--- src/rtl/ft_tx_arb_if.sv ---
// Signal bundle for ft_tx_arb: two byte-stream sources, the FT245 Tx stream,
// and the grant/error status. "slave" is the arbiter side, "master" its environment.
interface ft_tx_arb_if;
  logic [7:0] i_s0_data;
  logic       i_s0_valid;
  logic       i_s0_last;
  logic       o_s0_ready;
  logic [7:0] i_s1_data;
  logic       i_s1_valid;
  logic       i_s1_last;
  logic       o_s1_ready;
  logic [7:0] o_tx_data;
  logic       o_tx_valid;
  logic       i_tx_ready;
  logic [1:0] o_grant;
  logic       o_err_len;

  modport slave (
    input  i_s0_data, i_s0_valid, i_s0_last,
    input  i_s1_data, i_s1_valid, i_s1_last,
    input  i_tx_ready,
    output o_s0_ready, o_s1_ready,
    output o_tx_data, o_tx_valid,
    output o_grant, o_err_len
  );

  modport master (
    output i_s0_data, i_s0_valid, i_s0_last,
    output i_s1_data, i_s1_valid, i_s1_last,
    output i_tx_ready,
    input  o_s0_ready, o_s1_ready,
    input  o_tx_data, o_tx_valid,
    input  o_grant, o_err_len
  );
endinterface

--- src/rtl/ft_tx_arb.sv ---
// Round-robin, packet-atomic arbiter sharing the FT245 Tx byte stream between two sources.
// Optional macro FT_TX_ARB_TAG_EN prefixes each granted packet with a source tag byte (A0/A1).
module ft_tx_arb #(
  parameter int MAX_PKT_LEN = 256,
  parameter int CNT_WIDTH   = 16
) (
  input logic        i_clk,
  input logic        i_rst,
  ft_tx_arb_if.slave bus
);

  typedef enum logic [1:0] {ST_IDLE, ST_TAG, ST_PASS} state_t;

  // Counter value of the byte whose transfer makes the packet MAX_PKT_LEN long
  localparam logic [CNT_WIDTH-1:0] LAST_CNT = CNT_WIDTH'(MAX_PKT_LEN - 1);

  state_t               state_reg, state_next;
  logic                 owner_reg, owner_next;
  logic                 ptr_reg, ptr_next;
  logic [CNT_WIDTH-1:0] cnt_reg, cnt_next;
  logic                 err_len_reg, err_len_next;

  logic [7:0] src_data [2];
  logic [1:0] src_valid;
  logic [1:0] src_last;
  logic [1:0] src_ready;
  logic [1:0] grant;
  logic [7:0] sel_data;
  logic       sel_valid;
  logic       sel_last;
  logic [7:0] tx_data;
  logic       tx_valid;

  assign src_data[0]  = bus.i_s0_data;
  assign src_data[1]  = bus.i_s1_data;
  assign src_valid    = {bus.i_s1_valid, bus.i_s0_valid};
  assign src_last     = {bus.i_s1_last, bus.i_s0_last};
  assign bus.o_s0_ready = src_ready[0];
  assign bus.o_s1_ready = src_ready[1];

  generate
    for (genvar gi = 0; gi < 2; gi++) begin : g_src
      assign grant[gi]     = (state_reg != ST_IDLE) && (owner_reg == 1'(gi));
      assign src_ready[gi] = (state_reg == ST_PASS) && (owner_reg == 1'(gi)) && bus.i_tx_ready;
    end
  endgenerate

  // Only the granted source is ever looked at
  always_comb begin
    sel_data  = src_data[owner_reg];
    sel_valid = src_valid[owner_reg];
    sel_last  = src_last[owner_reg];
  end

  always_comb begin
    state_next   = state_reg;
    owner_next   = owner_reg;
    ptr_next     = ptr_reg;
    cnt_next     = cnt_reg;
    err_len_next = 1'b0;
    tx_data      = 8'h00;
    tx_valid     = 1'b0;
    case (state_reg)
      ST_IDLE: begin
        if (|src_valid) begin
          owner_next = (&src_valid) ? ptr_reg : src_valid[1];
`ifdef FT_TX_ARB_TAG_EN
          state_next = ST_TAG;
`else
          state_next = ST_PASS;
`endif
        end
      end
`ifdef FT_TX_ARB_TAG_EN
      ST_TAG: begin
        tx_valid = 1'b1;
        tx_data  = {7'b1010_000, owner_reg};
        if (bus.i_tx_ready) begin
          state_next = ST_PASS;
        end
      end
`endif
      ST_PASS: begin
        tx_data  = sel_data;
        tx_valid = sel_valid;
        if (sel_valid && bus.i_tx_ready) begin
          if (sel_last || (cnt_reg == LAST_CNT)) begin
            // A length cutoff leaves the rest of the packet to be re-arbitrated
            state_next   = ST_IDLE;
            ptr_next     = ~owner_reg;
            cnt_next     = '0;
            err_len_next = ~sel_last;
          end else begin
            cnt_next = cnt_reg + 1'b1;
          end
        end
      end
      default: state_next = ST_IDLE;
    endcase
  end

  always_ff @(posedge i_clk) begin
    if (i_rst) begin
      state_reg   <= ST_IDLE;
      owner_reg   <= 1'b0;
      ptr_reg     <= 1'b0;
      cnt_reg     <= '0;
      err_len_reg <= 1'b0;
    end else begin
      state_reg   <= state_next;
      owner_reg   <= owner_next;
      ptr_reg     <= ptr_next;
      cnt_reg     <= cnt_next;
      err_len_reg <= err_len_next;
    end
  end

  assign bus.o_tx_data  = tx_data;
  assign bus.o_tx_valid = tx_valid;
  assign bus.o_grant    = grant;
  assign bus.o_err_len  = err_len_reg;

endmodule

--- src/flat_wrapper.sv ---
// flat-port wrapper written by rule: the top's interface ports become plain ports
module ft_tx_arb_flat 
#(
  parameter int MAX_PKT_LEN = 256,
  parameter int CNT_WIDTH   = 16
)
  (i_clk, i_rst, bus_i_s0_data, bus_i_s0_valid, bus_i_s0_last, bus_i_s1_data, bus_i_s1_valid, bus_i_s1_last, bus_i_tx_ready, bus_o_s0_ready, bus_o_s1_ready, bus_o_tx_data, bus_o_tx_valid, bus_o_grant, bus_o_err_len);
  ft_tx_arb_if bus_i ();
  input logic i_clk;
  input logic i_rst;
  input wire logic [$bits(bus_i.i_s0_data)-1:0] bus_i_s0_data;
  input wire logic [$bits(bus_i.i_s0_valid)-1:0] bus_i_s0_valid;
  input wire logic [$bits(bus_i.i_s0_last)-1:0] bus_i_s0_last;
  input wire logic [$bits(bus_i.i_s1_data)-1:0] bus_i_s1_data;
  input wire logic [$bits(bus_i.i_s1_valid)-1:0] bus_i_s1_valid;
  input wire logic [$bits(bus_i.i_s1_last)-1:0] bus_i_s1_last;
  input wire logic [$bits(bus_i.i_tx_ready)-1:0] bus_i_tx_ready;
  output wire logic [$bits(bus_i.o_s0_ready)-1:0] bus_o_s0_ready;
  output wire logic [$bits(bus_i.o_s1_ready)-1:0] bus_o_s1_ready;
  output wire logic [$bits(bus_i.o_tx_data)-1:0] bus_o_tx_data;
  output wire logic [$bits(bus_i.o_tx_valid)-1:0] bus_o_tx_valid;
  output wire logic [$bits(bus_i.o_grant)-1:0] bus_o_grant;
  output wire logic [$bits(bus_i.o_err_len)-1:0] bus_o_err_len;
  assign bus_i.i_s0_data = bus_i_s0_data;
  assign bus_i.i_s0_valid = bus_i_s0_valid;
  assign bus_i.i_s0_last = bus_i_s0_last;
  assign bus_i.i_s1_data = bus_i_s1_data;
  assign bus_i.i_s1_valid = bus_i_s1_valid;
  assign bus_i.i_s1_last = bus_i_s1_last;
  assign bus_i.i_tx_ready = bus_i_tx_ready;
  assign bus_o_s0_ready = bus_i.o_s0_ready;
  assign bus_o_s1_ready = bus_i.o_s1_ready;
  assign bus_o_tx_data = bus_i.o_tx_data;
  assign bus_o_tx_valid = bus_i.o_tx_valid;
  assign bus_o_grant = bus_i.o_grant;
  assign bus_o_err_len = bus_i.o_err_len;
  ft_tx_arb #(.MAX_PKT_LEN(MAX_PKT_LEN), .CNT_WIDTH(CNT_WIDTH)) u_core (.i_clk(i_clk), .i_rst(i_rst), .bus(bus_i));
endmodule
--- config.mk ---
export PLATFORM = ihp-sg13g2
export DESIGN_NAME = ft_tx_arb_flat
export DESIGN_NICKNAME = d
export VERILOG_FILES = /design/src/rtl/ft_tx_arb_if.sv /design/src/rtl/ft_tx_arb.sv /design/src/flat_wrapper.sv
export SDC_FILE = /design/constraint.sdc
export NUM_CORES = 1
export LEC_CHECK = 0
export ABC_CLOCK_PERIOD_IN_PS = 1300
export CORE_UTILIZATION = 35
export CTS_BUF_LIST = sg13g2_buf_8
export CTS_CLUSTER_DIAMETER = 150
export DETAILED_ROUTE_END_ITERATION = 7
export DONT_BUFFER_PORTS = 1
export PLACE_DENSITY = 0.48
export SLEW_MARGIN = 5
export SYNTH_ARGS = -nofsm -noshare
export SYNTH_HDL_FRONTEND = slang
export SYNTH_SLANG_ARGS = --single-unit
--- constraint.sdc ---
create_clock -name i_clk -period 1.3 [get_ports i_clk]
set_input_delay 0.26 -clock i_clk [delete_from_list [all_inputs] [get_ports i_clk]]
set_output_delay 0.26 -clock i_clk [all_outputs]
set_load 0.005 [all_outputs]
==> results_dict.tcl, run 1 <==
set metrics [dict create \
    outcome "complete, no violations" \
    power_leakage_uw 0.2490 \
    cts.sinks 20 \
    gp_congestion 0.5077 \
    synth_warnings 1 \
    rsz0062_at_grt "no" \
    grt_max_degree 9 \
    dp_cells 168 \
    crit_slowest_cell "dfrbpq_1" \
    switchingPower_uw 230.6 \
    io_buffers 0 \
    drt_wl_total_mm 4.372 \
    grt_util_metal4_pct 0 \
    dp_hpwl_mm 3.569 \
    max_freq_ghz 0.8265 \
    dr.pass1.iters 2 \
    well_tap_count 0 \
    grt_overflow 0 \
    clock_latency_ns 0.14 \
    clock-root-buffer "buf_8" \
    clkPwrFrac_pct 31.6 \
    netSwitchingFraction_pct 16.36 \
    via_per_inst 5.960 \
    arrival_ns 0.95 \
    critPathCaptureType "output port" \
    cpPeakStageDelay_ns 0.21 \
    start_util_pct 36.61 \
    path_cells "buf_1, buf_2, mux2_1, and2_1" \
    die_w_um 117.3 \
    core_um2 6477 \
    finalPower_uw 1410 \
    setup_viol 0 \
    ys_seq_area_share_pct 41.32 \
    largest_reg_flops 16 \
    fin_crit_ns 1.210 \
    synth.avg_cell_area_um2 16.47 \
    slew_viol_final 0 \
    n_antenna_cell 0 \
    drive_above_1_share_pct 7.514 \
    antenna_found_initial 0 \
    synth_top_area_share_pct 41.32 \
    tritoncts "built" \
    grt_use_total_pct 4.623 \
    p_per_area_nw_per_um2 542.2 \
    yosysUniqueCellTypes 31 \
    netlist_top_cells_count "dfrbpq_1 (20), and2_1 (14), nor2_1 (13)" \
    busiest_layer "Metal2" \
    critPathKind "reg2out" \
    synth.area.top_cells "dfrbpq_1 (41%), mux2_1 (6.9%), and2_1 (5.4%)" \
    dpl_cell_area_um2 2480 \
    finish.instance_area_um2 2600 \
    worstMarginPinSlew_ns 0.2209 \
    cp.required_ns 1.04 \
    grt_pass1_vias 1032 \
    peakVddDrop_uv 3891 \
    post-route-period-util_pct 93.07 \
    io_pins 37 \
    place_ws_ns 0.1294 \
    vias 1031 \
    clock_path_buffers 2 \
    cap_violations 0 \
    nets 198 \
    syn_inst 144 \
    die_h_um 117.3 \
    crit_buf_inv 2 \
    grtUsagemetal2_pct 11.27 \
    cpLargestDelayFamily "buffers and inverters" \
    finalHoldViolations 0 \
    finClkSkew_ns 0.002780 \
    ys_ff_latch 20 \
    yosys.area.top_type "dfrbpq_1" \
    syn_to_final_growth_pct 9.641 \
    ant_nets 0 \
    max_slew_margin_pct 91.19 \
    drc 0 \
    power_frac_seq_pct 60.8 \
    r2r_setup_slack_ns 0.14 \
    synth_ff_type "dfrbpq_1" \
    worst_hold_path_type "in2reg" \
    grt_pass1_wl_mm 6.948 \
    fin_tns_setup_ns 0 \
    cts_setup_buffers 0 \
    instances_no_fill 173 \
    cts_htree_levels 2 \
    avgRoutedWirePerCell_um 25.27 \
    cp_max_fo 8 \
    die_area_um2 13760 \
    p_int_uw 1179 \
    synth_most_common_cell "dfrbpq_1" \
    startpoint_type "register" \
    clk_pin_slew_worst_paths_ns 0.03 \
    drt_iter0_markers 62 \
    cts-buffers-inserted 5 \
    syn_area_um2 2371 \
    num_rows 21 \
    drv_fanout 0 \
    metal3_usage_pct 7.665 \
    setup_ws_ns 0.09008 \
    pwr-share-comb_pct 7.6 \
]
[per-layer routing]
layer / vias up / wire [µm]
Metal1: 574 / -
Metal2: 451 / 2166
Metal3: 6 / 2168
Metal4: 0 / 37
Metal5: - / 0
[per-stage QoR]
step | util (%) | hold slack, ns
after floorplan | - | 0.2744
after global placement | 38.29 | 0.3007
after detailed placement | 38.29 | 0.3106
after CTS | 40.11 | 0.1641
after global routing | 40.14 | 0.1645
final | 40.14 | 0.1686
[final timing paths]
| kind | startpoint | endpoint | depth (start not counted) |
|---|---|---|---|
| hold / removal | i_rst | u_core.cnt_reg[6] | 1 |
| setup / recovery | u_core.owner_reg | bus_o_tx_data[2] | 4 |
| setup reg to reg | u_core.state_reg[1] | u_core.cnt_reg[1] | 6 |
| hold reg to reg | u_core.ptr_reg | u_core.ptr_reg | 2 |
[what timing repair did]
item,in CTS,in global routing
setup endpoints to repair,0,7
hold buffers,0,0
gates resized for setup,0,1
[worst reg2reg max path: cells and delay by family (launching register included)]
kind | cells | stage delay, ns
flops | 1 | 0.25
buf+inv | 2 | 0.29
simple gates | 3 | 0.32
compound gates | 1 | 0.16
[cell type report]
| type | count | area, µm² |
|---|---|---|
| inverters | 3 | 16.33 |
| flip-flops and latches | 20 | 979.8 |
| fillers | 425 | 3877 |
| clock buffers | 5 | 117.9 |
| repair buffers | 14 | 114.3 |
| tie cells | 20 | 145.2 |
| multi-input cells | 111 | 1227 |
[cell usage in the layout (no fill, tap or decap)]
cell type,instances
dfrbpq_1,20
tiehi,20
and2_1,14
nor2_1,13
a21oi_1,11
buf_1,10
mux2_1,9
o21ai_1,9
or3_1,7
nand4_1,6
xor2_1,6
nand3_1,6
and4_1,5
nand2_1,5
buf_8,5
nor2b_1,3
inv_1,3
a22oi_1,3
buf_2,3
nor4_2,2
nand2b_1,2
or4_1,2
mux2_2,1
nand2_2,1
xnor2_1,1
nor4_1,1
and3_1,1
nor3_1,1
a21o_1,1
a221oi_1,1
buf_4,1
[kinds of logic (layout without fill, tap and decap cells)]
group	after synthesis	count (layout)	synth area share, %
and+or+nand+nor	69	69	29.53
AOI/OAI and AO/OA	25	25	10.17
muxes	10	10	7.728
xor gates and xnor gates	7	7	4.285
other	1	20	0.3061
buffers and inverters	12	22	6.657
DFF	20	20	41.32
[power by group through the flow]
| stage | Sequential (µW) | Clock (µW) | Combinational, µW |
|---|---|---|---|
| finish | 858 | 446 | 107 |
| global route | 858 | 487 | 118 |
| CTS | 857 | 460 | 106 |
| detailed placement | 865 | 0 | 106 |
| global placement | 864 | 0 | 105 |
| floorplan | 859 | 0 | 101 |
Note: power is estimated with default switching activity, not from simulation.
==> run 2: changes to the inputs <==
- CORE_UTILIZATION: 35 -> 44
- PLACE_DENSITY: 0.48 -> 0.72
- SLEW_MARGIN: 5 -> 30
==> run 2 against run 1 <==
Effect of this change:
- core utilization rose by 9.0 points
- worst hold slack better by 0.0052 ns
- clock power down 3%
- die area shrank 15%
- non-clock buffer count shrank 2
- design area fell by 0.98%
- sequential power about the same
- critical path depth is the same
- combinational power about the same
- largest cell class unchanged
- final cell count is 1.2% lower
==> results_dict.tcl, run 2 (synthesis results as in run 1) <==
set metrics [dict create \
    outcome "complete, no violations" \
    holdPathStages 1 \
    ant_nets 0 \
    grt_overflow 0 \
    start_util_pct 45.26 \
    drv_fanout 0 \
    drt_wl_total_mm 4.253 \
    setup_viol 0 \
    cts-buffers-inserted 5 \
    rr_endpoint "u_core.cnt_reg[9]" \
    critPathCaptureType "output port" \
    grt_pass1_vias 1055 \
    well_tap_count 0 \
    clk_pin_slew_worst_paths_ns 0.03 \
    arrival_ns 0.93 \
    rsz0062_at_grt "no" \
    post-route-period-util_pct 91.37 \
    drc 0 \
    max_slew_margin_pct 93.46 \
    fin_tns_setup_ns 0 \
    clock_latency_ns 0.14 \
    critPathKind "reg2out" \
    avgRoutedWirePerCell_um 24.87 \
    num_rows 19 \
    startpoint_type "register" \
    worstMarginPinSlew_ns 0.1639 \
    cp.required_ns 1.04 \
    vias 1084 \
    finClkSkew_ns 0.001676 \
    cap_violations 0 \
    cts.sinks 20 \
    n_antenna_cell 0 \
    clock-root-buffer "buf_8" \
    syn_to_final_growth_pct 8.569 \
    largest_reg_flops 16 \
    netSwitchingFraction_pct 15.39 \
    drive_above_1_share_pct 5.848 \
    clkPwrFrac_pct 30.9 \
    antenna_found_initial 0 \
    hp-start "i_rst" \
    dpl_cell_area_um2 2455 \
    nets 196 \
    dp_hpwl_mm 3.459 \
    rr_worst_depth 6 \
    worst_hold_path_type "in2reg" \
    via_per_inst 6.339 \
    io_pins 37 \
    cts_htree_levels 2 \
    clock_path_buffers 2 \
    tritoncts "built" \
    fin_crit_ns 1.188 \
    pwr-share-comb_pct 7.7 \
    cp_max_fo 8 \
    final_cell_mix "dfrbpq_1 (20), tiehi (20), and2_1 (14), nor2_1 (13)" \
    p_int_uw 1179 \
    finalHoldViolations 0 \
    grt_max_degree 9 \
    core_um2 5240 \
    hold_end "u_core.cnt_reg[7]" \
    slew_viol_final 0 \
    drt_iter0_markers 73 \
    r2r_setup_slack_ns 0.12 \
    grt_use_total_pct 5.380 \
    dr.pass1.iters 4 \
    p_per_area_nw_per_um2 541.2 \
    power_leakage_uw 0.1749 \
    rr_startpoint "u_core.cnt_reg[2]" \
    io_buffers 0 \
    crit_path_start "u_core.owner_reg" \
    finish.instance_area_um2 2575 \
    die_w_um 108.4 \
    peakVddDrop_uv 2684 \
    die_h_um 108.4 \
    gp_congestion 0.5311 \
    power_frac_seq_pct 61.4 \
    die_area_um2 11750 \
    grt_pass1_wl_mm 6.933 \
    max_freq_ghz 0.8419 \
    hold_buffers 0 \
    switchingPower_uw 214.5 \
]
run 2: changes by cell type in the layout (fill, tap and decap cells not counted), sizes merged:
cell  before  now
buf       19   17
run 2: stage by stage:
step	setup WS, ns	utilization (%)	power (µW)	std cells	hold WS [ns]
final	0.1122	49.13	1393	171	0.1738
after global routing	0.01604	49.13	1445	171	0.1668
after CTS	0.03742	49.10	1405	171	0.1695
after detailed placement	0.1330	46.85	967.5	166	0.3026
after global placement	0.1506	46.85	965.5	166	0.3099
after floorplan	0.2556	-	960.2	163	0.2744
run 2: layer usage:
metal / GRT usage, % / vias to the layer above / routed length [µm] / share of wire (%)
Metal4: 0 / 0 / 91 / 2.1
Metal5: 0 / - / 0 / 0
Metal2: 16.14 / 495 / 2452 / 58
Metal1: - / 566 / - / -
Metal3: 6.711 / 23 / 1709 / 40
run 2: timing repair:
action,4_1_cts,5_1_grt
setup buffers,0,0
gates resized for setup,0,1
setup endpoints to repair,0,6
run 2: critical path, cell delays in order, from the launching register on:
cell	delay, ns
dfrbpq_1	0.19
buf_1	0.15
buf_2	0.17
mux2_1	0.19
and2_1	0.09
run 2: worst max-delay path by stage:
stage / to / slack (ns) / cells past startpoint
finish: bus_o_tx_data[4] / 0.11 / 4
global route: u_core.cnt_reg[8] / 0.02 / 6
CTS: bus_o_tx_data[4] / 0.04 / 4
detailed placement: u_core.cnt_reg[9] / 0.13 / 6
global placement: u_core.cnt_reg[9] / 0.15 / 6
floorplan: u_core.cnt_reg[9] / 0.26 / 8
run 2: final cells by class:
type | instances | area [µm²]
Timing Repair Buffer | 12 | 88.91
Clock buffer | 5 | 117.9
Fill cell | 306 | 2665
Inverter | 3 | 16.33
Sequential cell | 20 | 979.8
Tie cell | 20 | 145.2
Multi-Input combinational cell | 111 | 1227
run 2: power groups by stage:
stage	Sequential, µW	Combinational, µW	Clock [µW]
2_1_floorplan	859	101	0
3_3_place_gp	862	104	0
3_5_place_dp	862	105	0
4_1_cts	855	106	443
5_1_grt	856	120	469
6_report	856	107	431
==> run 3: changes to the inputs <==
- ABC_AREA: default -> 1
==> run 3 against run 2 <==
Effect of this change:
- total power down 2.1%
- synthesized cell count up 7.6%
- design area up 1.3%
- clock skew about the same
- the run now ends with negative setup slack unresolved
- sequential share of layout area down 0.16 points
- worst hold slack better by 0.0088 ns
- count of clock-buffer cells in the layout unchanged
==> results_dict.tcl, run 3 <==
set metrics [dict create \
    syn_to_final_growth_pct 26.36 \
    fillCellCount 255 \
    max_freq_ghz 0.7684 \
    p_per_area_nw_per_um2 522.6 \
    instances_no_fill 202 \
    largest_reg_flops 16 \
    grt_max_degree 9 \
    die_h_um 103.5 \
    nets 227 \
    post-route-period-util_pct 100.1 \
    well_tap_count 0 \
    core_um2 4380 \
    clk_pin_slew_worst_paths_ns 0.02 \
    finalPower_uw 1364 \
    clock_latency_ns 0.14 \
    violations "negative setup slack" \
    drive_above_1_share_pct 19.80 \
    ys_seq_area_share_pct 47.45 \
    synth_warnings 1 \
    syn_area_um2 2065 \
    synth_most_common_cell "inv_1" \
    rr_worst_depth 10 \
    whs_ns 0.1826 \
    register_area_um2 988.8 \
    drt_wl_total_mm 4.051 \
    clock_path_buffers 2 \
    hold_buffers 0 \
    synth_top_area_share_pct 47.45 \
    tritoncts "built" \
    power_leakage_uw 0.1202 \
    start_util_pct 47.14 \
    grt_pass1_wl_mm 6.062 \
    drc 0 \
    arrival_ns 1.32 \
    io_pins 37 \
    cts-buffers-inserted 5 \
    grt_overflow 0 \
    utilization_pct 59.57 \
    max_slew_margin_pct 93.04 \
    dp_hpwl_mm 3.110 \
    yosysUniqueCellTypes 21 \
    netlist_top_cells_count "inv_1 (32), nor2_1 (24), dfrbpq_1 (20)" \
    fin_crit_ns 1.301 \
    outcome "finished, violations left" \
    clock-root-buffer "buf_8" \
    peakVddDrop_uv 5777 \
    ys_ff_latch 20 \
    final_cell_mix "inv_1 (29), tiehi (20), nor2_1 (19), buf_1 (19), nand2_1 (17)" \
    cp_max_fo 4 \
    cap_violations 0 \
    yosys.area.top_type "dfrbpq_1" \
    setup_viol 1 \
    avgRoutedWirePerCell_um 20.05 \
    cts_htree_levels 2 \
    multi_input_area_um2 950.7 \
    syn_inst 155 \
    die_w_um 103.5 \
    synth_ff_type "dfrbpq_1" \
    cts.sinks 20 \
    dp_cells 189 \
    gp_congestion 0.4355 \
    io_buffers 0 \
    synth.area.top_cells "dfrbpq_1 (47%), inv_1 (8.4%), nor2_1 (8.4%)" \
    via_per_inst 5.366 \
    critPathCaptureType "register" \
    mostFrequentLayoutCell "inv_1" \
    grt_pass1_vias 1007 \
    dr.pass1.iters 4 \
    vias 1084 \
    grt_use_total_pct 5.370 \
    slew_viol_final 0 \
    drv_fanout 0 \
    cp.required_ns 1.32 \
    critPathKind "reg2reg" \
    antenna_found_initial 0 \
    drt_iter0_markers 68 \
    synth.avg_cell_area_um2 13.32 \
    finClkSkew_ns 0.001469 \
    finalHoldViolations 0 \
    rsz0062_at_grt "yes" \
    startpoint_type "register" \
    ant_nets 0 \
    holdPathStages 1 \
    worst_hold_path_type "in2reg" \
    setup_ws_ns -0.001419 \
    num_rows 17 \
    worstMarginPinSlew_ns 0.1744 \
    die_area_um2 10710 \
    n_antenna_cell 0 \
]
## run 3: changes by cell type after synthesis, moves of 6 or more
cell,before,now
inv_1,3,32
nand2_1,5,18
and2_1,14,1
mux2_1,9,0
xor2_1,6,0
nor3_1,1,12
or3_1,7,0
nor2_1,13,24
## run 3: cells by family (layout without fill, tap and decap cells)
logic type,count (synthesis),after routing,share of synthesized area [%]
other cells,1,20,0.3515
xor+xnor,1,1,0.7030
flops,20,20,47.45
simple gates,80,80,33.57
buf+inv,34,62,9.315
compound gates,19,19,8.612
## run 3: metal layers
layer	up-vias	wire length (µm)	part of all wire (%)	global-route usage, %
Metal2	473	2547	63	15.57
Metal3	28	1342	33	7.066
Metal4	0	161	4.0	0
Metal5	-	0	0	0
Metal1	583	-	-	-
## run 3: final timing paths
kind	start	endpoint	slack, ns
min	i_rst	u_core.owner_reg	0.18
max reg2reg	u_core.owner_reg	u_core.cnt_reg[15]	-0.001
max	u_core.owner_reg	u_core.cnt_reg[15]	-0.001
min reg2reg	u_core.ptr_reg	u_core.ptr_reg	0.30
## run 3: what timing repair did
action                                  in CTS  in global routing
resized for setup                            1                 28
endpoints found under the setup margin       2                 18
setup buffers                                0                  9
pin swaps                                    0                 14
## run 3: layout make-up
class | count | area share [%]
repair buffers | 24 | 8.136
inverters | 33 | 7.441
multi-input cells | 100 | 36.44
clock buffers | 5 | 4.520
flip-flops and latches | 20 | 37.90
tie cells | 20 | 5.563
## run 3: power by group
part / total (µW) / internal (µW) / switching [µW]
sequential: 848 / 844 / 3.63
combinational: 85.1 / 31.2 / 53.9
clock: 431 / 283 / 148
total: 1360 / 1160 / 205
## run 3: through the flow
step	TNS (ns)	instance area, µm²	worst slack, ns
global route	-0.5851	2609	-0.1531
floorplan	0	2203	0.05876
CTS	0	2437	0.03025
detailed placement	0	2313	0.004951
finish	-0.001419	2609	-0.001419
global placement	0	2313	0.04161
## run 3: critical path: stages, from the launching register on
cell and delay, ns:
dfrbpq_2 0.19, inv_4 0.03, nand3_1 0.09, nand2_2 0.05, nand2_2 0.07, nor3_2 0.12, nand4_1 0.19, nor3_2 0.17
nand3_1 0.13, nand2_1 0.05, nor2b_2 0.10
